### config.mk
export PLATFORM = ihp-sg13g2
export DESIGN_NAME = agro_ctrl
export DESIGN_NICKNAME = d
export VERILOG_FILES = /design/src/rtl/agro_ctrl.sv
export SDC_FILE = /design/constraint.sdc
export NUM_CORES = 1
export LEC_CHECK = 0
export BUFFER_PORTS_ARGS = -buffer_cell sg13g2_buf_2
export CAP_MARGIN = 5
export CORE_MARGIN = 22
export CORE_UTILIZATION = 35
export DETAILED_ROUTE_END_ITERATION = 7
export PLACE_DENSITY = 0.5
export SLEW_MARGIN = 40
export SYNTH_ARGS = -nofsm -noshare
export SYNTH_HDL_FRONTEND = slang
export SYNTH_SLANG_ARGS = --single-unit
### constraint.sdc
create_clock -name clock -period 1.6 [get_ports clock]
set_clock_uncertainty 0.2 [all_clocks]
set_input_delay 0.32 -clock clock [delete_from_list [all_inputs] [get_ports clock]]
set_output_delay 0.32 -clock clock [all_outputs]
set_load 0.01 [all_outputs]
### src/rtl/agro_ctrl.sv
// agro_ctrl: synchronises/debounces the agro button and sequences estado/sinal/concluido
// for the digit block (IDLE -> ARM -> ATIVO run/drop -> COOLDOWN).
module agro_ctrl #(
    parameter int DEBOUNCE_CYCLES = 4,
    parameter int HOLD_CYCLES     = 8,
    parameter int ACTIVE_CYCLES   = 16,
    parameter int COOLDOWN_CYCLES = 8
) (
    input  logic       clock,
    input  logic       reset,
    input  logic       botao_raw,
    input  logic       abortar,
    output logic       botaoAgro,
    output logic [1:0] estado,
    output logic       sinal,
    output logic       concluido
);
    localparam logic [7:0] DB_LAST   = 8'(DEBOUNCE_CYCLES - 1);
    localparam logic [7:0] HOLD_LAST = 8'(HOLD_CYCLES - 1);
    localparam logic [7:0] ACT_LAST  = 8'(ACTIVE_CYCLES - 1);
    localparam logic [7:0] COOL_LAST = 8'(COOLDOWN_CYCLES - 1);

    // DROP shares estado=11 with ATIVO; bit 2 only separates the single sinal=0 cycle
    typedef enum logic [2:0] {
        IDLE  = 3'b000,
        ARM   = 3'b001,
        ATIVO = 3'b011,
        DROP  = 3'b111,
        COOL  = 3'b010
    } state_t;

    logic       r_sync1, r_sync2, r_botao;
    logic [7:0] r_db_cnt;
    state_t     r_state;
    logic [7:0] r_cnt;
    logic       r_sinal, r_conc;
    state_t     w_next_state;
    logic [7:0] w_last, w_next_cnt;

    always_ff @(posedge clock or posedge reset) begin
        if (reset) begin
            r_sync1  <= 1'b0;
            r_sync2  <= 1'b0;
            r_botao  <= 1'b0;
            r_db_cnt <= 8'd0;
        end else begin
            r_sync1 <= botao_raw;
            r_sync2 <= r_sync1;
            if (r_sync2 == r_botao) begin
                r_db_cnt <= 8'd0;
            end else if (r_db_cnt == DB_LAST) begin
                r_db_cnt <= 8'd0;
                r_botao  <= ~r_botao;
            end else begin
                r_db_cnt <= r_db_cnt + 8'd1;
            end
        end
    end

    always_comb begin
        w_next_state = r_state;
        case (r_state)
            IDLE:    w_next_state = r_botao ? ARM : IDLE;
            ARM:     w_next_state = (abortar || !r_botao) ? IDLE : (r_cnt == HOLD_LAST) ? ATIVO : ARM;
            ATIVO:   w_next_state = (abortar || r_cnt == ACT_LAST) ? DROP : ATIVO;
            DROP:    w_next_state = COOL;
            COOL:    w_next_state = (r_cnt == COOL_LAST && !r_botao) ? IDLE : COOL;
            default: w_next_state = IDLE;
        endcase
    end

    // Counter clears on every state change and saturates at the current state's terminal value
    assign w_last = (r_state == ARM)   ? HOLD_LAST :
                    (r_state == ATIVO) ? ACT_LAST  :
                    (r_state == COOL)  ? COOL_LAST : 8'd0;
    assign w_next_cnt = (w_next_state != r_state) ? 8'd0 :
                        (r_cnt == w_last)         ? r_cnt : r_cnt + 8'd1;

    always_ff @(posedge clock or posedge reset) begin
        if (reset) begin
            r_state <= IDLE;
            r_cnt   <= 8'd0;
            r_sinal <= 1'b0;
            r_conc  <= 1'b0;
        end else begin
            r_state <= w_next_state;
            r_cnt   <= w_next_cnt;
            r_sinal <= (w_next_state == ATIVO);
            r_conc  <= (w_next_state == DROP);
        end
    end

    assign botaoAgro = r_botao;
    assign estado    = r_state[1:0];
    assign sinal     = r_sinal;
    assign concluido = r_conc;
endmodule

# ---- After elaboration in Yosys (flattened, before gate mapping)
# Cells that the tools add are included.
dict set report word_totals {
  wordCells 44
  reg_bits 24
  inputBits 4
  out_inout_bits 5
}
dict set report op_classes {
  addsub 2
  n_bitwise 2
  n_reduce_logical 6
  n_mux 13
  eq_ne 13
}
# cell n
set op_table {}
lappend op_table {{two-way mux 8 bit} 4}
lappend op_table {{adder 8 x 1 -> 8 bit, second input constant} 2}
lappend op_table {{case mux 3 bit (5 select lines)} 1}
lappend op_table {{equality test 3 x 2 -> 1 bit, second input constant} 3}
lappend op_table {{equality test 8 x 2 -> 1 bit, second input constant} 1}
lappend op_table {{equality test 8 x 3 -> 1 bit, second input constant} 1}
lappend op_table {{equality test 8 x 4 -> 1 bit} 1}
lappend op_table {{equality test 8 x 4 -> 1 bit, second input constant} 1}
lappend op_table {{two-way mux 4 bit} 2}
lappend op_table {{equality test 3 bit, second input constant} 2}
lappend op_table {{two-way mux 2 bit} 3}
lappend op_table {{two-way mux 3 bit} 2}
lappend op_table {{equality test 3 x 1 -> 1 bit, second input constant} 1}
lappend op_table {{zero test 3 bit} 1}
lappend op_table {{!= test 3 bit} 1}
lappend op_table {{logical OR 1 bit} 2}
lappend op_table {{!= test 2 bit, second input constant} 1}
lappend op_table {{inverter 1 bit} 2}
lappend op_table {{AND reduction 2 bit} 1}
lappend op_table {{equality test 1 bit} 1}
lappend op_table {{logical AND 1 bit} 1}
lappend op_table {{zero test 1 bit} 1}
lappend op_table {{two-way mux 1 bit} 1}

# ---- Longest topological paths before layout
# Gate-level depths: netlist of the first run.
dict set report logic_depth {
  word_depth 7
  mapped_depth 7
  mapped_depth_nobuf 5
}

# ---- Worst setup path before layout of the first run
# OpenSTA, ideal clock, no wires.
dict set report synth_timing {
  kind {reg-to-reg}
  from {reg r_cnt[4]}
  to {reg r_cnt[3]}
  setup_time_ps 133
  path_stages_with_launch 7
  period_less_slack_ps 1253
  setup_slack_ps 347
  n_path_buf 1
  required_time_ps 1267
  arrival_time_ps 920
  path_cell_list {dfrbpq_1 > or4_1 > nor3_1 > o21ai_1 > nand4_1 > buf_4 > a221oi_1}
}
dict set report synth_via {
  elab_chain_cells 6
  word_cells_on_any_way 13
  cone_classes {eq/ne (5); mux (6); reduce/logical (2)}
}
# item line_no
set synth_lines {}
lappend synth_lines {{start: declaration} 35} ;# logic [7:0] r_cnt;
lappend synth_lines {{start signal: assignment} 87} ;# r_cnt <= w_next_cnt;
lappend synth_lines {{equality test 8 x 3 -> 1 bit or equality test 8 x 4 -> 1 bit (tied branches)} {64, 67, 65}}
lappend synth_lines {{two-way mux 2 bit (tied with other cells) (2 in series)} 64} ;# ARM: w_next_state = (abortar || !r_botao) ? IDLE : (r_cnt == HOLD_LAST) ? ATIVO : ARM;
lappend synth_lines {{case mux 3 bit (5 select lines)} 62} ;# case (r_state)
lappend synth_lines {{!= test 3 bit} 76} ;# assign w_next_cnt = (w_next_state != r_state) ? 8'd0 :
lappend synth_lines {{!= test 2 bit (no source line) or two-way mux 8 bit (tied branches)} n/a}
# Several ways; a longest one is shown, not always the timed one.
# A chain may end at the register's enable or synchronous reset.

# ---- Worst setup path after layout of the first run
# Same ends and word-level chain as after synthesis.

==> metrics.txt, run 1 <==
# TYPE chip_impl_metric gauge
chip_impl_metric{name="cts_buffers",unit=""} 5
chip_impl_metric{name="inst_count_dp",unit=""} 129
chip_impl_metric{name="yosysWarnings",unit=""} 1
chip_impl_metric{name="wirelength",unit="um"} 3040
chip_impl_metric{name="final_core_utilization",unit=""} 0.393
chip_impl_metric{name="floorplan.die_area",unit="sq um"} 14700
chip_impl_metric{name="drc",unit=""} 0
chip_impl_metric{name="io_pins",unit=""} 9
chip_impl_info{name="end_kind",value="flip-flop"} 1
chip_impl_metric{name="worstMarginPinSlew",unit="ns"} 0.329
chip_impl_metric{name="detail_route.wirelength.metal2",unit="um"} 1550
chip_impl_metric{name="seq_power_share",unit=""} 0.645
chip_impl_info{name="outcome",value="complete, no violations"} 1
chip_impl_metric{name="grt-ovfl-total",unit=""} 0
chip_impl_metric{name="worstSkewPairLatency",unit="ns"} 0.19
chip_impl_metric{name="number_of_antenna_violations_at_the_first_check_in_global_routing",unit=""} 0
chip_impl_metric{name="timing_max_transition_violations_final",unit=""} 0
chip_impl_metric{name="first_iter_violations",unit=""} 34
chip_impl_metric{name="worst_ep_arrival_time",unit="ns"} 1.32
chip_impl_metric{name="x_dimension_of_the_die",unit="um"} 121
chip_impl_metric{name="number_of_max_fanout_violations_in_the_final_report",unit=""} 0
chip_impl_metric{name="post_placement_worst_setup_slack",unit="ns"} 0.0959
chip_impl_info{name="ys_dominant_reg_cell",value="dfrbpq_1"} 1
chip_impl_info{name="path_delay_family",value="simple AND/OR/NAND/NOR gates"} 1
chip_impl_info{name="unrepaired_setup_endpoints_after_global_routing",value="no"} 1
chip_impl_metric{name="ff2ff_path_depth",unit=""} 6
chip_impl_metric{name="timing.critical_path.fanout_max",unit=""} 8
chip_impl_metric{name="num_tap_cells",unit=""} 0
chip_impl_metric{name="num_antenna_cells",unit=""} 0
chip_impl_metric{name="critPathBufInv",unit=""} 1
chip_impl_metric{name="critical_path.max_stage_delay",unit="ns"} 0.29
chip_impl_metric{name="maximum_count_of_clock_buffers_along_a_single_path",unit=""} 2
chip_impl_metric{name="post-route-worst-setup-slack",unit="ns"} 0.140
chip_impl_info{name="hold_path.class",value="reg -> reg"} 1
chip_impl_metric{name="metal4WireLength",unit="um"} 84
chip_impl_metric{name="num-nets-final",unit=""} 143
chip_impl_metric{name="critPathRequiredTime",unit="ns"} 1.46
chip_impl_metric{name="globalplace.congestion",unit=""} 0.466
chip_impl_metric{name="post_layout_nonfiller_instances",unit=""} 138
chip_impl_metric{name="slew_headroom",unit=""} 0.869
chip_impl_metric{name="core",unit="sq um"} 5810
chip_impl_metric{name="synthDistinctLibCells",unit=""} 27
chip_impl_metric{name="cellLeakagePower",unit="uW"} 0.228
chip_impl_info{name="timing.critical_path.cells",value="or4_1 > nor3_1 > a22oi_1 > nand4_1 > buf_4 > a221oi_1"} 1
chip_impl_metric{name="total_power",unit="uW"} 1470
chip_impl_metric{name="detail_route.first_pass.iterations",unit=""} 4
chip_impl_metric{name="drv.max_cap_violation_count",unit=""} 0
chip_impl_metric{name="route.detailed.vias_per_inst",unit=""} 6.38
chip_impl_metric{name="final_antenna_net_count",unit=""} 0
chip_impl_metric{name="fmax",unit="GHz"} 0.685
chip_impl_metric{name="drive_gt1_frac",unit=""} 0.116
chip_impl_metric{name="cts_max_level",unit=""} 2
chip_impl_metric{name="finalSetupTns",unit="ns"} 0
chip_impl_metric{name="power_per_cell_area",unit="nW/um^2"} 646
chip_impl_metric{name="share_clk_of_total_power",unit=""} 0.163
chip_impl_metric{name="synth.ff_latch_count",unit=""} 23
chip_impl_metric{name="die_h",unit="um"} 121
chip_impl_metric{name="num_rows",unit=""} 20
chip_impl_metric{name="ys_seq_area_frac",unit=""} 0.540
chip_impl_metric{name="initial_core_util",unit=""} 0.359
chip_impl_info{name="nature_of_the_critical_path_startpoint",value="flip-flop"} 1
chip_impl_info{name="cts_tree",value="built"} 1
chip_impl_metric{name="timing_hold_violations_final",unit=""} 0
chip_impl_metric{name="final_worst_path_cycle_share",unit=""} 0.913
chip_impl_metric{name="gate_count_of_the_mapped_netlist",unit=""} 119
chip_impl_metric{name="peakVddDrop",unit="uV"} 3190
chip_impl_metric{name="min_delay_path_depth",unit=""} 1
chip_impl_info{name="cts_root_buffer",value="buf_4"} 1
chip_impl_metric{name="grtUsageTotal",unit=""} 0.0326
chip_impl_metric{name="cts.sinks",unit=""} 23
chip_impl_info{name="worst-setup-path-type",value="reg -> reg"} 1
chip_impl_info{name="critical-path-slowest-cell",value="nor3_1"} 1
chip_impl_metric{name="power_switching_share",unit=""} 0.232
chip_impl_metric{name="count_of_vias_placed_by_the_detailed_router",unit=""} 880
chip_impl_metric{name="layout_min_cycle_time",unit="ns"} 1.46
chip_impl_metric{name="io_buffer_count",unit=""} 8
chip_impl_metric{name="mappedNetlistNets",unit=""} 123
chip_impl_metric{name="power.switching",unit="uW"} 342
chip_impl_metric{name="grt_max_degree",unit=""} 9
chip_impl_metric{name="finalSetupViolCount",unit=""} 0
chip_impl_metric{name="vias_in_the_first_global_route",unit=""} 893
chip_impl_metric{name="grt_first_pass_wirelength",unit="um"} 5130
chip_impl_metric{name="clk_pin_slew",unit="ns"} 0.04
chip_impl_metric{name="dp.final_hpwl",unit="um"} 2240
chip_impl_metric{name="share_of_power_burned_in_combinational_logic",unit=""} 0.191
chip_impl_metric{name="routedWlPerCell",unit="um"} 22.0
chip_impl_metric{name="area_growth_syn_to_layout",unit="%"} 9.39
chip_impl_metric{name="metal3WireLength",unit="um"} 1400
chip_impl_metric{name="synthesis.area_per_instance",unit="sq um"} 17.5
chip_impl_metric{name="critical_path_cell_count",unit=""} 6
chip_impl_metric{name="power.internal",unit="uW"} 1130
chip_impl_metric{name="post_synthesis_cell_area",unit="sq um"} 2090
[flip-flops by register name, indices dropped and copies added, names as in the netlist]
signal	flops
r_cnt	8
r_db_cnt	8
r_state	2
botaoAgro	1
concluido	1
r_sync1	1
r_sync2	1
sinal	1
[cell families (layout without fill, tap and decap cells)]
logic type      Yosys count  count (layout)  synth area share
mux                       2               2            0.0174
simple gates             60              60             0.263
buf+inv                   8              27            0.0313
compound gates           15              15            0.0713
flops                    23              23             0.540
xor+xnor                 11              11            0.0765
[layer usage]
metal   part of all wire  global-route usage  vias to the layer above
Metal5                 0                   0                        -
Metal4             0.028                   0                        0
Metal3              0.46              0.0506                       24
Metal2              0.51              0.0840                      386
Metal1                 -                   -                      470
[cell type report]
cell class | instances | area [sq um]
clock buffer | 5 | 72.6
clock inverter | 1 | 5.44
inverter | 5 | 27.2
fill | 365 | 3520
multi-input combinational | 88 | 894
sequential | 23 | 1130
timing repair buffer | 16 | 156
[cells in the final DEF (no fill, tap or decap)]
| cell | count |
|---|---|
| nand3b_1 | 3 |
| or4_1 | 1 |
| nor2b_1 | 3 |
| nand2_1 | 9 |
| buf_1 | 5 |
| dlygate4sd3_1 | 2 |
| and2_1 | 1 |
| xor2_1 | 8 |
| nor3_1 | 4 |
| a221oi_1 | 2 |
| nor2_1 | 20 |
| a21oi_1 | 6 |
| and4_1 | 2 |
| mux2_1 | 2 |
| dfrbpq_1 | 23 |
| nor4_2 | 1 |
| nand3_1 | 6 |
| or3_1 | 1 |
| a22oi_1 | 1 |
| inv_1 | 6 |
| buf_2 | 8 |
| o21ai_1 | 6 |
| nand2b_1 | 2 |
| xnor2_1 | 3 |
| or3_2 | 1 |
| nor4_1 | 1 |
| nand4_1 | 4 |
| or2_1 | 1 |
| buf_4 | 6 |
[power groups by stage]
| stage | Clock [uW] | Combinational [uW] | Sequential, uW |
|---|---|---|---|
| global route | 272 | 316 | 963 |
| global placement | 0 | 257 | 957 |
| floorplan | 0 | 222 | 943 |
| CTS | 250 | 266 | 950 |
| detailed placement | 0 | 261 | 962 |
| finish | 241 | 282 | 951 |
[per-stage QoR]
| step | area, sq um | hold WS (ns) |
|---|---|---|
| after global routing | 2280 | 0.141 |
| after detailed placement | 2160 | -0.0136 |
| final | 2280 | 0.112 |
| after floorplan | 2090 | -0.0164 |
| after global placement | 2160 | -0.0143 |
| after CTS | 2250 | 0.00640 |
[Yosys cell counts, types with 2 or more instances]
cell	n	area, sq um
nand3_1	6	54.4
nand4_1	4	43.5
and4_1	2	29.0
buf_4	2	29.0
xor2_1	8	116
a21oi_1	6	54.4
xnor2_1	3	43.5
a221oi_1	2	29.0
nand2b_1	2	18.1
inv_1	5	27.2
nand2_1	9	65.3
o21ai_1	6	54.4
mux2_1	2	36.3
nand3b_1	3	38.1
nor2b_1	3	27.2
dfrbpq_1	23	1130
nor3_1	4	36.3
nor2_1	20	145
[final timing paths]
kind                                       start                     to  slack [ns]
setup reg to reg            r_cnt[4]$_DFFE_PP0P_   r_cnt[3]$_DFFE_PP0P_        0.14
setup / recovery            r_cnt[4]$_DFFE_PP0P_   r_cnt[3]$_DFFE_PP0P_        0.14
hold reg to reg            r_db_cnt[0]$_DFF_PP0_  r_db_cnt[0]$_DFF_PP0_        0.11
max in group asynchronous                  reset  r_db_cnt[5]$_DFF_PP0_        0.74
min in group asynchronous                  reset      r_sync1$_DFF_PP0_        0.16
hold / removal             r_db_cnt[0]$_DFF_PP0_  r_db_cnt[0]$_DFF_PP0_        0.11
[worst reg2reg max path: stages (launching register included)]
cell	delay [ns]
dfrbpq_1	0.23
or4_1	0.23
nor3_1	0.29
a22oi_1	0.12
nand4_1	0.09
buf_4	0.12
a221oi_1	0.04
[repair_timing]
| action | 4_1_cts | 5_1_grt |
|---|---|---|
| setup buffers | 0 | 1 |
| hold endpoints to repair | 1 | 1 |
| gates resized for setup | 0 | 0 |
| setup endpoints to repair | 0 | 3 |
| hold buffers | 1 | 1 |
Note: power is estimated with default switching activity, not from simulation.
==> run 2: changes to the inputs <==
MAX_ROUTING_LAYER = Metal4   (was default)
==> metrics.txt, run 2 (synthesized netlist as in run 1, its figures left out) <==
# TYPE chip_impl_metric gauge
chip_impl_info{name="outcome",value="complete, no violations"} 1
chip_impl_info{name="top_usage_layer",value="Metal2"} 1
chip_impl_metric{name="num_tap_cells",unit=""} 0
chip_impl_info{name="end_kind",value="flip-flop"} 1
chip_impl_metric{name="cts_buffers",unit=""} 5
chip_impl_metric{name="minimum_hold_slack",unit="ns"} 0.109
chip_impl_info{name="final_common_cell",value="dfrbpq_1"} 1
chip_impl_metric{name="timing_max_transition_violations_final",unit=""} 0
chip_impl_info{name="r2r_start",value="r_cnt[4]$_DFFE_PP0P_"} 1
chip_impl_info{name="holdPathEnd",value="r_db_cnt[0]$_DFF_PP0_"} 1
chip_impl_metric{name="num_rows",unit=""} 20
chip_impl_metric{name="drc",unit=""} 0
chip_impl_metric{name="grtUsageTotal",unit=""} 0.0454
chip_impl_info{name="unrepaired_setup_endpoints_after_global_routing",value="no"} 1
chip_impl_info{name="holdCritStartpoint",value="r_db_cnt[0]$_DFF_PP0_"} 1
chip_impl_metric{name="grt_util_metal4",unit=""} 0
chip_impl_metric{name="x_dimension_of_the_die",unit="um"} 121
chip_impl_metric{name="timing.critical_path.fanout_max",unit=""} 8
chip_impl_metric{name="cts_max_level",unit=""} 2
chip_impl_metric{name="post-route-cell-area",unit="sq um"} 2280
chip_impl_info{name="final_cell_mix",value="dfrbpq_1, nor2_1, nand2_1, xor2_1, buf_2"} 1
chip_impl_metric{name="grt_max_degree",unit=""} 9
chip_impl_metric{name="gr-usage-metal3",unit=""} 0.0501
chip_impl_metric{name="n_fill_cell",unit=""} 365
chip_impl_info{name="cts_tree",value="built"} 1
chip_impl_metric{name="worst_ep_arrival_time",unit="ns"} 1.32
chip_impl_metric{name="maximum_count_of_clock_buffers_along_a_single_path",unit=""} 2
chip_impl_metric{name="wirelength",unit="um"} 3060
chip_impl_metric{name="critPathRequiredTime",unit="ns"} 1.46
chip_impl_metric{name="final_worst_path_cycle_share",unit=""} 0.915
chip_impl_info{name="hold_path.class",value="reg -> reg"} 1
chip_impl_metric{name="routedWlPerCell",unit="um"} 22.2
chip_impl_info{name="worst-setup-path-type",value="reg -> reg"} 1
chip_impl_metric{name="first_iter_violations",unit=""} 32
chip_impl_metric{name="core",unit="sq um"} 5810
chip_impl_metric{name="num-nets-final",unit=""} 143
chip_impl_metric{name="slew_headroom",unit=""} 0.866
chip_impl_metric{name="finalSetupTns",unit="ns"} 0
chip_impl_metric{name="detail_route.first_pass.iterations",unit=""} 4
chip_impl_metric{name="initial_core_util",unit=""} 0.359
chip_impl_metric{name="drive_gt1_frac",unit=""} 0.116
chip_impl_metric{name="clk_pin_slew",unit="ns"} 0.04
chip_impl_metric{name="drv.max_cap_violation_count",unit=""} 0
chip_impl_metric{name="grt-ovfl-total",unit=""} 0
chip_impl_metric{name="cts.sinks",unit=""} 23
chip_impl_metric{name="timing_hold_violations_final",unit=""} 0
chip_impl_metric{name="cellLeakagePower",unit="uW"} 0.228
chip_impl_metric{name="peakVddDrop",unit="uV"} 3190
chip_impl_metric{name="vias_in_the_first_global_route",unit=""} 898
chip_impl_info{name="cts_root_buffer",value="buf_4"} 1
chip_impl_metric{name="grt.metal2_usage",unit=""} 0.0843
chip_impl_metric{name="floorplan.die_area",unit="sq um"} 14700
chip_impl_info{name="nature_of_the_critical_path_startpoint",value="flip-flop"} 1
chip_impl_metric{name="io_pins",unit=""} 9
chip_impl_metric{name="ff2ff_path_depth",unit=""} 6
chip_impl_metric{name="fmax",unit="GHz"} 0.683
chip_impl_metric{name="finalSetupViolCount",unit=""} 0
chip_impl_metric{name="regToRegSetupSlack",unit="ns"} 0.14
chip_impl_metric{name="route.detailed.vias_per_inst",unit=""} 6.33
chip_impl_metric{name="count_of_vias_placed_by_the_detailed_router",unit=""} 874
chip_impl_metric{name="grt_first_pass_wirelength",unit="um"} 5120
chip_impl_metric{name="die_h",unit="um"} 121
chip_impl_info{name="biggestRegsByFlops",value="r_cnt x8, r_db_cnt x8, r_state x2"} 1
chip_impl_info{name="regToRegEndpoint",value="r_cnt[3]$_DFFE_PP0P_"} 1
chip_impl_metric{name="io_buffer_count",unit=""} 8
chip_impl_metric{name="dp.final_hpwl",unit="um"} 2240
chip_impl_metric{name="number_of_antenna_violations_at_the_first_check_in_global_routing",unit=""} 0
chip_impl_metric{name="worstMarginPinSlew",unit="ns"} 0.336
chip_impl_metric{name="layout_min_cycle_time",unit="ns"} 1.46
chip_impl_metric{name="num_antenna_cells",unit=""} 0
chip_impl_metric{name="area_growth_syn_to_layout",unit="%"} 9.39
chip_impl_metric{name="worstSkewPairLatency",unit="ns"} 0.19
chip_impl_metric{name="globalplace.congestion",unit=""} 0.574
chip_impl_metric{name="final_antenna_net_count",unit=""} 0
chip_impl_metric{name="cts-resized-gates",unit=""} 0
chip_impl_metric{name="power_per_cell_area",unit="nW/um^2"} 645
chip_impl_metric{name="number_of_max_fanout_violations_in_the_final_report",unit=""} 0
chip_impl_metric{name="min_delay_path_depth",unit=""} 1
chip_impl_metric{name="postPlaceCellArea",unit="sq um"} 2160
==> run 2: cell type report <==
type | count | area (sq um) | share of cell area
flip-flops and latches | 23 | 1130 | 0.494
multi-input cells | 88 | 894 | 0.392
repair buffers | 16 | 156 | 0.0684
clock buffers | 5 | 72.6 | 0.0318
inverters | 5 | 27.2 | 0.0119
clock inverters | 1 | 5.44 | 0.00238
==> run 2: worst max path at each step <==
stage                     cells after the start                  from              endpoint
final                                         6  r_cnt[4]$_DFFE_PP0P_  r_cnt[3]$_DFFE_PP0P_
after global routing                          6  r_cnt[4]$_DFFE_PP0P_  r_cnt[3]$_DFFE_PP0P_
after CTS                                     5  r_cnt[0]$_DFFE_PP0P_  r_cnt[3]$_DFFE_PP0P_
after detailed placement                      5               abortar  r_cnt[3]$_DFFE_PP0P_
after global placement                        5               abortar  r_cnt[3]$_DFFE_PP0P_
after floorplan                               6  r_cnt[4]$_DFFE_PP0P_  r_cnt[3]$_DFFE_PP0P_
==> run 2: worst max-delay path, cell delays in order (launching register included) <==
cell and delay (ns):
dfrbpq_1 0.23, or4_1 0.23, nor3_1 0.29, a22oi_1 0.12, nand4_1 0.09, buf_4 0.12
a221oi_1 0.04
==> run 2: power breakdown <==
group / total [uW] / internal, uW / switching (uW)
combinational: 282 / 131 / 151
sequential: 951 / 885 / 66.6
clock: 238 / 117 / 121
total: 1470 / 1130 / 339
==> run 2: per-layer routing <==
metal   share of wire  routed length [um]
Metal2           0.50                1540
Metal3           0.47                1430
Metal4          0.030                  93
Metal5              0                   0
==> run 2: what timing repair did <==
item / 4_1_cts / 5_1_grt
setup buffers: 0 / 1
hold buffers: 1 / 1
endpoints found under the setup margin: 0 / 3
endpoints found under the hold margin: 1 / 1
==> run 2: metrics by stage <==
stage	instances	power [uW]	util	worst slack, ns
final	138	1470	0.393	0.136
after global routing	138	1550	0.393	0.0716
after CTS	136	1470	0.388	0.0926
after detailed placement	129	1220	0.372	0.0959
after global placement	129	1210	0.372	0.143
after floorplan	119	1170	-	0.347
==> run 3: changes to the inputs <==
SETUP_SLACK_MARGIN = 0.5   (was default)
==> metrics.txt, run 3 (synthesized netlist as in run 1, its figures left out) <==
# TYPE chip_impl_metric gauge
chip_impl_info{name="outcome",value="finished with violations"} 1
chip_impl_info{name="failed_checks",value="negative hold slack"} 1
chip_impl_metric{name="timing.critical_path.fanout_max",unit=""} 4
chip_impl_info{name="cts_root_buffer",value="buf_4"} 1
chip_impl_metric{name="timing_hold_violations_final",unit=""} 1
chip_impl_metric{name="peakVddDrop",unit="uV"} 3050
chip_impl_metric{name="routedWlPerCell",unit="um"} 21.0
chip_impl_metric{name="x_dimension_of_the_die",unit="um"} 121
chip_impl_metric{name="initial_core_util",unit=""} 0.359
chip_impl_metric{name="drc",unit=""} 0
chip_impl_metric{name="die_h",unit="um"} 121
chip_impl_metric{name="drv.max_cap_violation_count",unit=""} 0
chip_impl_metric{name="worstSkewPairLatency",unit="ns"} 0.19
chip_impl_metric{name="detail_route.first_pass.iterations",unit=""} 4
chip_impl_metric{name="number_of_max_fanout_violations_in_the_final_report",unit=""} 0
chip_impl_metric{name="grt_max_degree",unit=""} 9
chip_impl_metric{name="count_of_vias_placed_by_the_detailed_router",unit=""} 1013
chip_impl_metric{name="io_pins",unit=""} 9
chip_impl_metric{name="num_tap_cells",unit=""} 0
chip_impl_metric{name="maximum_count_of_clock_buffers_along_a_single_path",unit=""} 2
chip_impl_info{name="unrepaired_setup_endpoints_after_global_routing",value="yes"} 1
chip_impl_metric{name="globalplace.congestion",unit=""} 0.595
chip_impl_metric{name="worstMarginPinSlew",unit="ns"} 0.312
chip_impl_metric{name="finalSetupTns",unit="ns"} 0
chip_impl_metric{name="first_iter_violations",unit=""} 32
chip_impl_metric{name="minimum_hold_slack",unit="ns"} -0.00111
chip_impl_metric{name="core",unit="sq um"} 5810
chip_impl_metric{name="post-route-worst-setup-slack",unit="ns"} 0.328
chip_impl_info{name="timing.critical_path.cells",value="or4_1 > nor3_2 > buf_2 > mux2_1 > nand3_1 > nand2_1"} 1
chip_impl_info{name="worst-setup-path-type",value="reg -> reg"} 1
chip_impl_metric{name="clk_pin_slew",unit="ns"} 0.05
chip_impl_metric{name="finalSetupViolCount",unit=""} 0
chip_impl_metric{name="grt_first_pass_wirelength",unit="um"} 5570
chip_impl_metric{name="critPathRequiredTime",unit="ns"} 1.48
chip_impl_metric{name="cellLeakagePower",unit="uW"} 0.203
chip_impl_metric{name="final_core_utilization",unit=""} 0.473
chip_impl_metric{name="io_buffer_count",unit=""} 8
chip_impl_metric{name="area_growth_syn_to_layout",unit="%"} 31.6
chip_impl_metric{name="fmax",unit="GHz"} 0.786
chip_impl_metric{name="vias_in_the_first_global_route",unit=""} 982
chip_impl_metric{name="grtUsageTotal",unit=""} 0.0484
chip_impl_metric{name="slew_headroom",unit=""} 0.876
chip_impl_metric{name="post_placement_worst_setup_slack",unit="ns"} 0.219
chip_impl_metric{name="final_antenna_net_count",unit=""} 0
chip_impl_metric{name="wirelength",unit="um"} 3720
chip_impl_metric{name="num_antenna_cells",unit=""} 0
chip_impl_metric{name="critPathBufInv",unit=""} 1
chip_impl_metric{name="worst_ep_arrival_time",unit="ns"} 1.15
chip_impl_info{name="critical-path-slowest-cell",value="or4_1"} 1
chip_impl_info{name="hold_path.class",value="reg -> reg"} 1
chip_impl_info{name="biggestRegsByFlops",value="r_cnt x8, r_db_cnt x8, r_state x2"} 1
chip_impl_metric{name="final_worst_path_cycle_share",unit=""} 0.795
chip_impl_info{name="path_delay_family",value="simple AND/OR/NAND/NOR gates"} 1
chip_impl_metric{name="timing_max_transition_violations_final",unit=""} 0
chip_impl_metric{name="number_of_antenna_violations_at_the_first_check_in_global_routing",unit=""} 0
chip_impl_metric{name="power_per_cell_area",unit="nW/um^2"} 582
chip_impl_metric{name="route.detailed.vias_per_inst",unit=""} 5.72
chip_impl_metric{name="drive_gt1_frac",unit=""} 0.328
chip_impl_metric{name="critical_path.max_stage_delay",unit="ns"} 0.21
chip_impl_info{name="final_common_cell",value="buf_1"} 1
chip_impl_metric{name="grt-ovfl-total",unit=""} 0
chip_impl_metric{name="floorplan.die_area",unit="sq um"} 14700
chip_impl_metric{name="num-nets-final",unit=""} 180
chip_impl_metric{name="cts_buffers",unit=""} 5
chip_impl_info{name="cts_tree",value="built"} 1
chip_impl_info{name="nature_of_the_critical_path_startpoint",value="flip-flop"} 1
chip_impl_metric{name="layout_min_cycle_time",unit="ns"} 1.27
chip_impl_metric{name="cts.sinks",unit=""} 23
chip_impl_metric{name="cts_max_level",unit=""} 2
chip_impl_metric{name="num_rows",unit=""} 20
chip_impl_info{name="end_kind",value="flip-flop"} 1
chip_impl_metric{name="dp.final_hpwl",unit="um"} 2290
chip_impl_info{name="final_cell_mix",value="buf_1, dfrbpq_2, nor2_1, buf_2, nand2_1"} 1
[run 3: cell types whose count changed in the layout (fill, tap and decap cells not counted), moves of 4 or more]
cell	change
buf_1	+30
buf_2	+5
buf_8	+5
dfrbpq_1	-18
dfrbpq_2	+18
nor2_1	-4
nor2_2	+4
[run 3: timing repair]
| action | CTS | global route |
|---|---|---|
| setup endpoints to repair | 16 | 18 |
| endpoints found under the hold margin | 0 | 1 |
| gates cloned | 0 | 0 |
| gates resized for setup | 13 | 17 |
| setup buffers | 18 | 19 |
| hold buffers | 0 | 1 |
| pin swaps | 12 | 12 |
[run 3: path summary, 6_finish.rpt]
check                                          start              endpoint  slack (ns)  cells after the start
worst max-delay path            r_cnt[6]$_DFFE_PP0P_  r_state[1]$_DFF_PP0_        0.33                      6
worst min-delay path               r_sync1$_DFF_PP0_     r_sync2$_DFF_PP0_      -0.001                      0
worst max register to register  r_cnt[6]$_DFFE_PP0P_  r_state[1]$_DFF_PP0_        0.33                      6
worst min register to register     r_sync1$_DFF_PP0_     r_sync2$_DFF_PP0_      -0.001                      0
max in group asynchronous                      reset   concluido$_DFF_PP0_        0.77                      3
min in group asynchronous                      reset     r_sync1$_DFF_PP0_        0.14                      2
[run 3: routing by layer]
layer | part of all wire | routed length, um | GRT usage
Metal2 | 0.55 | 2060 | 0.0813
Metal3 | 0.43 | 1610 | 0.0598
Metal4 | 0.015 | 54 | 0
Metal5 | 0 | 0 | -
[run 3: layout make-up]
cell class	instances	area (sq um)
clock inverter	1	5.44
multi-input combinational	88	958
timing repair buffer	53	506
clock buffer	7	87.1
sequential	23	1160
inverter	5	29.0
fill	364	3060
[run 3: where the power goes]
| group | internal (uW) | total, uW | switching, uW |
|---|---|---|---|
| registers | 899 | 953 | 54.1 |
| clock network | 131 | 260 | 129 |
| logic | 183 | 384 | 202 |
| total | 1210 | 1600 | 384 |
[run 3: through the flow]
stage / hold slack [ns] / power [uW] / area (sq um) / instances
3_3_place_gp: -0.0145 / 1240 / 2220 / 131
3_5_place_dp: -0.0116 / 1240 / 2220 / 131
4_1_cts: 0.00134 / 1550 / 2500 / 157
2_1_floorplan: -0.0164 / 1190 / 2150 / 119
6_report: -0.00111 / 1600 / 2750 / 177
5_1_grt: 0.00366 / 1670 / 2750 / 177
